**src/rtl/gray_stream_gen.sv**
```systemverilog
// gray_stream_gen: synthetic 12-bit grayscale raster source (ramps, solid level,
// step edge) with camera-like line/frame blanking, feeding the edge path.
// Optional build macro GRAY_STREAM_GEN_CHECKER_EN turns mode 3 into a
// checkerboard of 2**CHK_LOG2 pixel squares; timing is identical either way.
module gray_stream_gen #(
  parameter int unsigned H_ACTIVE     = 640,
  parameter int unsigned V_ACTIVE     = 480,
  parameter int unsigned H_BLANK      = 160,
  parameter int unsigned V_BLANK      = 1000,
  parameter int unsigned H_RAMP_SHIFT = 2,
  parameter int unsigned V_RAMP_SHIFT = 3,
  parameter int unsigned CHK_LOG2     = 5
) (
  input  logic        iCLK,
  input  logic        iRST,
  input  logic        iSTART,
  input  logic        iCONT,
  input  logic [1:0]  iMODE,
  input  logic [11:0] iLEVEL,
  output logic        oDVAL,
  output logic [11:0] oGRAY,
  output logic        oSOF,
  output logic        oEOL,
  output logic        oBUSY,
  output logic        oFRAME_DONE
);

  localparam int unsigned XW   = $clog2(H_ACTIVE);
  localparam int unsigned YW   = (V_ACTIVE > 1) ? $clog2(V_ACTIVE) : 1;
  localparam int unsigned BMAX = (H_BLANK > V_BLANK) ? H_BLANK : V_BLANK;
  localparam int unsigned BW   = $clog2(BMAX + 1);
  localparam int unsigned HRW  = 12 + XW + H_RAMP_SHIFT;
  localparam int unsigned VRW  = 12 + YW + V_RAMP_SHIFT;

  // Reject configurations the counters and shifters cannot represent
  if (H_ACTIVE < 2 || (H_ACTIVE % 2) != 0) begin : g_bad_h_active
    $error("gray_stream_gen: H_ACTIVE must be even and >= 2");
  end
  if (V_ACTIVE < 1 || H_BLANK < 1 || V_BLANK < 1) begin : g_bad_timing
    $error("gray_stream_gen: V_ACTIVE, H_BLANK and V_BLANK must be >= 1");
  end
  if (CHK_LOG2 >= 32) begin : g_bad_chk
    $error("gray_stream_gen: CHK_LOG2 must be < 32");
  end

  typedef enum logic [1:0] {
    S_IDLE   = 2'd0,
    S_ACTIVE = 2'd1,
    S_HBLANK = 2'd2,
    S_VBLANK = 2'd3
  } state_e;

  state_e          state_q, state_d;
  logic [XW-1:0]   x_q, x_d;
  logic [YW-1:0]   y_q, y_d;
  logic [BW-1:0]   bcnt_q, bcnt_d;
  logic [1:0]      mode_q, mode_d;
  logic [11:0]     level_q, level_d;

  logic            dval_q, dval_d;
  logic [11:0]     gray_q, gray_d;
  logic            sof_q, sof_d;
  logic            eol_q, eol_d;
  logic            busy_q, busy_d;
  logic            done_q, done_d;

  logic [HRW-1:0]  h_ramp;
  logic [VRW-1:0]  v_ramp;

  // State, raster counters and latched frame configuration
  always_ff @(posedge iCLK) begin
    if (iRST) begin
      state_q <= S_IDLE;
      x_q     <= '0;
      y_q     <= '0;
      bcnt_q  <= '0;
      mode_q  <= '0;
      level_q <= '0;
    end else begin
      state_q <= state_d;
      x_q     <= x_d;
      y_q     <= y_d;
      bcnt_q  <= bcnt_d;
      mode_q  <= mode_d;
      level_q <= level_d;
    end
  end

  // Next-state: walk pixels, line blanking, frame blanking, then restart or idle
  always_comb begin
    state_d = state_q;
    x_d     = x_q;
    y_d     = y_q;
    bcnt_d  = bcnt_q;
    mode_d  = mode_q;
    level_d = level_q;
    case (state_q)
      S_IDLE: begin
        if (iSTART) begin
          state_d = S_ACTIVE;
          x_d     = '0;
          y_d     = '0;
          bcnt_d  = '0;
          mode_d  = iMODE;
          level_d = iLEVEL;
        end
      end
      S_ACTIVE: begin
        if (x_q == XW'(H_ACTIVE - 1)) begin
          state_d = S_HBLANK;
          x_d     = '0;
          bcnt_d  = '0;
        end else begin
          x_d = x_q + XW'(1);
        end
      end
      S_HBLANK: begin
        if (bcnt_q == BW'(H_BLANK - 1)) begin
          bcnt_d = '0;
          if (y_q == YW'(V_ACTIVE - 1)) begin
            state_d = S_VBLANK;
          end else begin
            state_d = S_ACTIVE;
            x_d     = '0;
            y_d     = y_q + YW'(1);
          end
        end else begin
          bcnt_d = bcnt_q + BW'(1);
        end
      end
      S_VBLANK: begin
        if (bcnt_q == BW'(V_BLANK - 1)) begin
          bcnt_d = '0;
          x_d    = '0;
          y_d    = '0;
          if (iCONT) begin
            state_d = S_ACTIVE;
            mode_d  = iMODE;
            level_d = iLEVEL;
          end else begin
            state_d = S_IDLE;
          end
        end else begin
          bcnt_d = bcnt_q + BW'(1);
        end
      end
      default: state_d = S_IDLE;
    endcase
  end

  // Output decode from the upcoming state so every output lands in a register
  always_comb begin
    dval_d = (state_d == S_ACTIVE);
    sof_d  = dval_d && (x_d == '0) && (y_d == '0);
    eol_d  = dval_d && (x_d == XW'(H_ACTIVE - 1));
    busy_d = (state_d != S_IDLE);
    done_d = (state_q == S_VBLANK) && (bcnt_q == BW'(V_BLANK - 1));
    gray_d = '0;
    h_ramp = HRW'(x_d) << H_RAMP_SHIFT;
    v_ramp = VRW'(y_d) << V_RAMP_SHIFT;
    if (dval_d) begin
      case (mode_d)
        2'd0: gray_d = (h_ramp > HRW'(12'hFFF)) ? 12'hFFF : h_ramp[11:0];
        2'd1: gray_d = (v_ramp > VRW'(12'hFFF)) ? 12'hFFF : v_ramp[11:0];
        2'd2: gray_d = level_d;
`ifdef GRAY_STREAM_GEN_CHECKER_EN
        default: gray_d = ((((x_d >> CHK_LOG2) & XW'(1)) != XW'(0)) ^
                           (((y_d >> CHK_LOG2) & YW'(1)) != YW'(0))) ? 12'hFFF : 12'h000;
`else
        default: gray_d = (x_d >= XW'(H_ACTIVE / 2)) ? 12'hFFF : 12'h000;
`endif
      endcase
    end
  end

  // Registered stream outputs
  always_ff @(posedge iCLK) begin
    if (iRST) begin
      dval_q <= 1'b0;
      gray_q <= '0;
      sof_q  <= 1'b0;
      eol_q  <= 1'b0;
      busy_q <= 1'b0;
      done_q <= 1'b0;
    end else begin
      dval_q <= dval_d;
      gray_q <= gray_d;
      sof_q  <= sof_d;
      eol_q  <= eol_d;
      busy_q <= busy_d;
      done_q <= done_d;
    end
  end

  assign oDVAL       = dval_q;
  assign oGRAY       = gray_q;
  assign oSOF        = sof_q;
  assign oEOL        = eol_q;
  assign oBUSY       = busy_q;
  assign oFRAME_DONE = done_q;

endmodule

```
**config.mk**
```make
export PLATFORM = ihp-sg13g2
export DESIGN_NAME = gray_stream_gen
export DESIGN_NICKNAME = d
export VERILOG_FILES = /design/src/rtl/gray_stream_gen.sv
export SDC_FILE = /design/constraint.sdc
export NUM_CORES = 1
export LEC_CHECK = 0
export BUFFER_PORTS_ARGS = -buffer_cell sg13g2_buf_2
export CAP_MARGIN = 40
export CORE_AREA = 17 17 142 145
export DETAILED_ROUTE_END_ITERATION = 10
export DIE_AREA = 0 0 159 162
export PLACE_DENSITY = 0.74
export SYNTH_ARGS = -nofsm -noshare
export SYNTH_HDL_FRONTEND = slang
export SYNTH_SLANG_ARGS = --single-unit
```
**constraint.sdc**
```tcl
create_clock -name iCLK -period 4.4 [get_ports iCLK]
set_input_delay 0.66 -clock iCLK [delete_from_list [all_inputs] [get_ports iCLK]]
set_output_delay 0.66 -clock iCLK [all_outputs]
set_load 0.02 [all_outputs]
```
======== Word level (Yosys, flattened, before mapping) ========
Cells that the tools add are included.
storage, ports and cells
  output and inout port bits .............. 17
  logic and storage cells ................. 78
  input bits .............................. 18
  flip-flop bits (word level) ............. 62
cells by class
  reductions and logical operators ........ 11
  add/sub/neg operators ................... 3
  mux-type cells .......................... 35
  equality and inequality tests ........... 13
  bitwise logic cells ..................... 1
  magnitude comparators ................... 3
operators by type and width
  cell                                                                 count
  two-way mux 10 bit                                                   9
  one-hot mux 10 bit (4 select lines)                                  2
  two-way mux 12 bit                                                   6
  two-way mux 9 bit                                                    4
  one-hot mux 12 bit (3 select lines)                                  1
  equality test 10 bit (second input constant)                         3
  one-hot mux 9 bit (3 select lines)                                   1
  > comparator 12 bit (second input constant)                          2
  one-hot mux 12 bit (2 select lines)                                  1
  adder 10 x 1 -> 10 bit (second input constant)                       2
  two-way mux 2 bit                                                    8
  equality test 10 x 8 -> 1 bit (second input constant)                1
  greater-or-equal comparator 10 x 9 -> 1 bit (second input constant)  1
  logical NOT 10 bit                                                   1
  adder 9 x 1 -> 9 bit (second input constant)                         1
  equality test 9 bit (second input constant)                          1
  logical NOT 9 bit                                                    1
  one-hot mux 2 bit (4 select lines)                                   1
  equality test 2 x 1 -> 1 bit (second input constant)                 3
  equality test 2 bit (second input constant)                          3
  logical AND 1 bit                                                    4
  logical NOT 2 bit                                                    2
  != test 2 bit (second input constant)                                2
  one-hot mux 2 bit (2 select lines)                                   1
  5 further kinds                                                      5

======== Logic depth before layout (Yosys ltp) ========
Gate-level depths: netlist (run 1).
  word-level depth ........................ 7
  depth in mapped cells ................... 11
  depth with buffers taken out ............ 9

======== Worst setup path before layout (run 1) ========
OpenSTA, ideal clock, no wires.
  path type ............................... input to register
  start ................................... input port iCONT
  end ..................................... register gray_q[9], in the netlist oGRAY[9]
  data arrival time ....................... 1.668 ns
  buffers on the path ..................... 1
  stages on the path ...................... 8
  required time ........................... 4.278 ns
  library setup time ...................... 0.122 ns
  path slack .............................. 2.610 ns
  path through ............................ inv_1 -> nor4_1 -> a21o_1 -> buf_8 -> mux2_2 -> nor2_2 -> a221oi_1 -> a21oi_2
on the way
  word-level cells in the longest chain between the ends .. 6
  elaborated cells on any way between the ends .. 16
  those cells by class .................... eq/ne (3); mux (10); bitwise (1); reduce/logical (2)
ends and longest elaborated chain
  element                             line  source
  start, declared                     17    input logic iCONT,
  two-way mux 1 bit                   136   if (iCONT) begin
  two-way mux 2 bit                   132   if (bcnt_q == BW'(V_BLANK - 1)) begin
  one-hot mux 2 bit (4 select lines)  97    case (state_q)
  equality test 2 x 1 -> 1 bit        153   dval_d = (state_d == S_ACTIVE);
  inverter 1 bit (no line)            n/a
  OR reduction 2 bit (no line)        n/a
  end signal, assigned                187   gray_q <= gray_d;
  end, declared                       61    logic [11:0] gray_q, gray_d;
Several ways; a longest one is shown, not always the timed one.
A chain may end at the register's enable or synchronous reset.

======== Final worst setup path (run 1) ========
  start ................................... register bcnt_q[7]
  end ..................................... register gray_q[0], in the netlist oGRAY[0]
on the way
  word-level cells in the longest chain between the ends .. 6
  elaborated cells on any way between the ends .. 28
  those cells by class .................... order compare (3); eq/ne (5); mux (17); bitwise (1); reduce/logical (2)
ends and longest elaborated chain
  element                                                                           line      source
  start, declared                                                                   56        logic [BW-1:0] bcnt_q, bcnt_d;
  start signal, assigned                                                            83        bcnt_q <= bcnt_d;
  equality test 10 bit / equality test 10 x 8 -> 1 bit (equally long branches)      132, 118
  two-way mux 10 bit, or another cell as far along                                  132
  one-hot mux 10 bit (4 select lines), or another cell as far along                 97
  > comparator 12 bit, or another cell as far along                                 163       2'd0: gray_d = (h_ramp > HRW'(12'hFFF)) ? 12'hFFF : h_ramp[11:0];
  two-way mux 12 bit, or another cell as far along                                  163
  one-hot mux 12 bit (3 select lines) / OR reduction 2 bit (equally long branches)  n/a
Several ways; a longest one is shown, not always the timed one.

==> impl_metrics.ini, run 1 <==
[detailed_routing]
wl_metal2_um = 7431
metal3WireLength_um = 6495
via_count = 3870
avgRoutedWirePerCell_um = 25.93
drtAntennaViolNets = 0
wirelength_um = 15170
top_layer = Metal5
drtPass1Iterations = 4
via_per_inst = 6.615
drt_iter0_markers = 342
drc = 0
routed-wl-metal4_um = 1141

[setup_path]
r2r-end = oGRAY[0]
setup.worst_path.end_class = flop
startpoint_type = flop
critical_path_class = flop to flop
worstReg2RegStart = bcnt_q[7]
cpPeakStageDelay_ns = 0.40
cp_slowest_cell = o21ai_1
cp_max_fo = 8
path_cells = nor2b_2 > nand3_1 > o21ai_1 > nand4_1 > a21o_2 > o21ai_1 > buf_1 > a21oi_1
rr_worst_depth = 8
r2r_slack_ns = 2.09
critPathBufInv = 1
path_delay_family = compound AO/OA/AOI/OAI gates
cp.depth = 8
crit_top_cell = o21ai_1
startpoint = bcnt_q[7]
cp.arrival_ns = 2.51
cp.required_ns = 4.60
endpoint = oGRAY[0]

[finish]
stdcell_area_um2 = 8372
fin_nets = 603
final_util = 0.5398
antenna_cells = 0
area_delta_synth_final_pct = 10.59
drive_gt1_frac = 0.1641

[clock_tree]
clock_latency_ns = 0.33
clk_pin_slew_ns = 0.03
cts.htree.levels = 4
cts_made_buffers = 17
cts_tree = built
cts_buffer_depth = 2
cts_setup_buffers = 0
ctsResizeCount = 0
root_buffer = buf_4
cts_sinks = 62
holdBufCountCts = 0

[floorplan]
coreArea_um2 = 15510
taps = 0
die_w_um = 159
fp.dieArea_um2 = 25760
fp-row-count = 33
die_h_um = 162
initial_core_util = 0.4881
boundaryPins = 35

[status]
violations = fanout limit
outcome = finished with violations

[grt]
globalRouteOverflowTotal = 0
grt_pass1_vias = 3836
grt_usage = 0.08259
grt_antenna_before_repair = 0
grt_pass1_wl_um = 24440
grt_max_degree = 17

[power_and_ir_drop]
p_leak_uw = 0.4868
ir_worst_vdd_v = 0.001887
power_density_nw_per_um2 = 159.1
swShare = 0.1756
switchingPower_uw = 233.9
intPower_uw = 1098
combPwrFrac = 0.080
seqPwrFrac = 0.591
clkPwrFrac = 0.329

[synth]
synthFlopType = dfrbpq_1
synth_warnings = 1
synth_area_per_cell_um2 = 15.42
yosys.area_share.simple = 0.2831
ys_ff_latch = 62
synth_compound_area_frac = 0.1809
synthDistinctLibCells = 43
syn_inst = 491
synth_xor_area_frac = 0.01151
synthesis.area_um2 = 7570
synthMuxAreaShare = 0.03548
yosysSeqAreaShare = 0.4013
synth_comb_area_leader = simple AND/OR/NAND/NOR gates

[flow_run]
cap_violations = 0

[timing]
relSlewSlack = 0.8412
skew_ns = 0.004428
period_needed_ns = 2.312
rsz0062_at_grt = false
worstMarginPinSlew_ns = 0.3983
drv_slew = 0
fin_crit_sh = 0.5256
tns_ns = 0
fanout_violations = 1
fmax_mhz = 432.4
setup_viol = 0
hold_viol_final = 0

[placement]
gp_congestion = 0.5458
dpl_cell_area_um2 = 7969
dp_hpwl_um = 11850
numPortBuffers = 34

[min_path]
hold_path_class = flop to flop
[metrics by stage]
stage,instances,setup slack [ns],power (µW),hold slack [ns]
after floorplan,552,2.610,873.7,0.2979
after global placement,566,2.141,897.4,0.3209
after detailed placement,566,2.037,899.4,0.3323
after CTS,585,2.118,1341,0.3412
after global routing,585,1.905,1380,0.3616
final,585,2.088,1332,0.3373
[cell usage after synthesis, drive strengths merged (12+ instances only)]
cell type	number	area, µm²
a221oi	20	290.3
and2	29	264.9
and3	12	152.4
a21o	14	179.6
buf	47	547.9
nor3	15	150.6
nand3	18	163.3
mux2	14	268.5
nor2	46	348.4
nand4	19	206.8
inv	19	108.9
o21ai	29	263.1
nand2	28	214.1
dfrbpq	62	3037
a21oi	48	517.1
[how the worst min path moves through the flow]
stage                    from   endpoint  slack, ns  depth (start not counted)
finish              bcnt_q[3]  bcnt_q[3]       0.34                          2
global route        bcnt_q[0]  bcnt_q[0]       0.36                          1
CTS                 bcnt_q[0]  bcnt_q[0]       0.34                          1
detailed placement  bcnt_q[0]  bcnt_q[0]       0.33                          1
global placement    bcnt_q[0]  bcnt_q[0]       0.32                          1
floorplan           bcnt_q[0]  bcnt_q[0]       0.30                          1
[cells in the final DEF, fill, tap and decap left out, types with 4 or more instances in the layout]
cell and instances:
or3_1 4, inv_1 18, o21ai_1 29, mux2_1 6
dfrbpq_1 62, mux2_2 8, a21o_1 13, nor2_2 4
tiehi 62, and3_1 12, buf_1 27, nand4_1 19
nor2b_1 8, a21oi_2 15, nand3_1 18, nor4_1 9
buf_8 16, nand3b_1 8, a221oi_1 20, and4_1 6
nand2_1 25, buf_2 34, a21oi_1 33, or2_1 4
nor3_1 13, a22oi_1 11, and2_1 28, nor2_1 42
nand2b_1 5
[metal layers]
metal,vias up,track usage
Metal1,1934,-
Metal2,1749,0.2084
Metal3,173,0.1261
Metal4,14,0.007493
Metal5,-,0
[registers in the layout, indices dropped and copies added (netlist names)]
register     cells
mode_q           2
oBUSY            1
oDVAL            1
bcnt_q          10
level_q         12
oFRAME_DONE      1
y_q              9
oGRAY           12
x_q             10
state_q          2
oSOF             1
oEOL             1
[final cells by class]
class / count / area [µm²]
clock inverter: 2 / 10.89
inverter: 19 / 108.9
fill: 862 / 7136
timing repair buffer: 61 / 504.4
sequential: 62 / 3037
clock buffer: 17 / 391.9
tie: 62 / 450.0
multi-input combinational: 362 / 3868
[tightest hold or removal path, delay by kind of cell (launching register included)]
family	cells	cell delay, ns
flip-flops	1	0.19
AND/OR/NAND/NOR	1	0.04
AO/OA/AOI/OAI	1	0.07
[power by group through the flow]
stage          registers, µW  logic [µW]  clock network [µW]
6_report                 787         107                 438
5_1_grt                  787         119                 474
4_1_cts                  787         105                 449
3_5_place_dp             795         105                   0
3_3_place_gp             794         103                   0
2_1_floorplan            797        76.8                   0
[logic make-up after synthesis]
logic type,Yosys count
AND/OR/NAND/NOR,220
flip-flops,62
other,1
multiplexers,14
AO/OA/AOI/OAI,122
XOR/XNOR,6
buffers and inverters,66
Power figures use the tool's default switching activity.
==> inputs of run 2 (changes only) <==
- clock period: 4.4 -> 2.15 ns (I/O delays scaled with it)
==> run 2 against run 1 <==
  * The run still ends with fanout limit unresolved
  * Combinational power up 110%
  * Clock power up 100%
  * Largest cell class unchanged
  * Sequential share of layout area down 0.13 points
  * First-iteration DRC count up 21%
  * Setup slack worse by 1.9 ns
  * Worst hold slack worse by 0.17 ns
  * Global-route usage down 0.11 points
  * Die area unchanged
  * Flip-flop and latch count unchanged
==> impl_metrics.ini, run 2 (same netlist as run 1, synthesis figures left out) <==
[setup_path]
cp_max_fo = 8
r2r-end = oGRAY[1]
cp.arrival_ns = 2.16
critical_path_class = flop to flop
worstReg2RegStart = state_q[0]
startpoint_type = flop
rr_worst_depth = 9
endpoint = oGRAY[1]
setup.worst_path.end_class = flop
crit_top_cell = buf_1
r2r_slack_ns = 0.19
path_cells = buf_1 > nand2b_1 > nor3_2 > a21o_1 > nor4_2 > a221oi_1 > o21ai_1 > buf_1 > a21oi_1
cp_slowest_cell = nor3_2
startpoint = state_q[0]
cp.required_ns = 2.35
cpPeakStageDelay_ns = 0.29

[floorplan]
initial_core_util = 0.4881
fp-row-count = 33
die_h_um = 162
die_w_um = 159
boundaryPins = 35
coreArea_um2 = 15510
fp.dieArea_um2 = 25760
taps = 0

[timing]
fanout_violations = 1
worstMarginPinSlew_ns = 0.4459
fin_ws_ns = 0.1857
drv_slew = 0
holdWs_ns = 0.1700
rsz0062_at_grt = false
period_needed_ns = 1.964
skew_ns = 0.004238
relSlewSlack = 0.8222
hold_viol_final = 0
fmax_mhz = 509.1
fin_crit_sh = 0.9136
tns_ns = 0
setup_viol = 0

[placement]
dp_hpwl_um = 11980
gp_congestion = 0.5237
numPortBuffers = 34
dpl_cell_area_um2 = 8000
pre_cts_slack_ns = 0.2181

[finish]
antenna_cells = 0
fin_nets = 607
drive_gt1_frac = 0.1647
area_delta_synth_final_pct = 11.00
stdcell_area_um2 = 8402
final_cell_mix = dfrbpq_1, tiehi, nor2_1

[detailed_routing]
avgRoutedWirePerCell_um = 25.66
metal3WireLength_um = 6327
routed-wl-metal4_um = 1553
drtPass1Iterations = 5
wirelength_um = 15120
wl_metal2_um = 7210
via_per_inst = 6.730
drt_iter0_markers = 413
drtAntennaViolNets = 0
drc = 0
via_count = 3964

[clock_tree]
cts.htree.levels = 4
ctsResizeCount = 0
cts_buffer_depth = 2
cts_setup_buffers = 0
clock_latency_ns = 0.33
clk_pin_slew_ns = 0.03
root_buffer = buf_4
cts_tree = built
holdBufCountCts = 0
cts_sinks = 62
cts_made_buffers = 17

[grt]
grt_pass1_wl_um = 24030
grt_max_degree = 17
globalRouteOverflowTotal = 0
grt_usage = 0.08148
grt_pass1_vias = 3803
grt_antenna_before_repair = 0

[power_and_ir_drop]
ir_worst_vdd_v = 0.01063
p_leak_uw = 0.4782
power_density_nw_per_um2 = 323.7
total_power_uw = 2720

[flow_run]
cap_violations = 0

[status]
violations = fanout limit
outcome = finished with violations

[min_path]
hold_path_class = input port to flop
-- run 2: changes by cell type in the layout (fill, tap and decap cells not counted), sizes merged --
cell | before | now
buf | 78 | 82
-- run 2: routing by layer --
layer,GRT usage,vias to the layer above,share of wire
Metal3,0.1187,245,0.42
Metal2,0.2182,1762,0.48
Metal5,0,-,0.0016
Metal4,0.002498,10,0.10
Metal1,-,1947,-
-- run 2: worst min path at each step --
stage	start	endpoint	slack [ns]	cells past startpoint
after CTS	iRST	oBUSY	0.15	2
after floorplan	bcnt_q[0]	bcnt_q[0]	0.30	1
after detailed placement	bcnt_q[0]	bcnt_q[0]	0.33	1
final	iRST	oBUSY	0.17	2
after global placement	bcnt_q[0]	bcnt_q[0]	0.32	1
after global routing	iRST	oBUSY	0.15	2
-- run 2: worst max-delay path: cells and delay by family (launching register included) --
kind            cells  cell delay (ns)
simple gates        3             0.59
buf+inv             2             0.34
compound gates      4             0.68
flops               1             0.22
-- run 2: final cells by class --
type | count | area (µm²)
clock buffer | 17 | 391.9
clock inverter | 2 | 10.89
fill | 887 | 7105
inverter | 19 | 108.9
multi-input combinational | 362 | 3868
sequential | 62 | 3037
tie | 62 | 450.0
timing repair buffer | 65 | 535.2
-- run 2: where the power goes --
group | total (µW) | switching (µW) | internal, µW
Combinational | 220 | 137 | 83.0
Sequential | 1610 | 9.36 | 1600
Clock | 888 | 325 | 563
-- run 2: metrics by stage --
step	instances	util
2_1_floorplan	552	-
3_3_place_gp	570	0.5159
3_5_place_dp	570	0.5159
4_1_cts	589	0.5418
5_1_grt	589	0.5418
6_report	589	0.5418
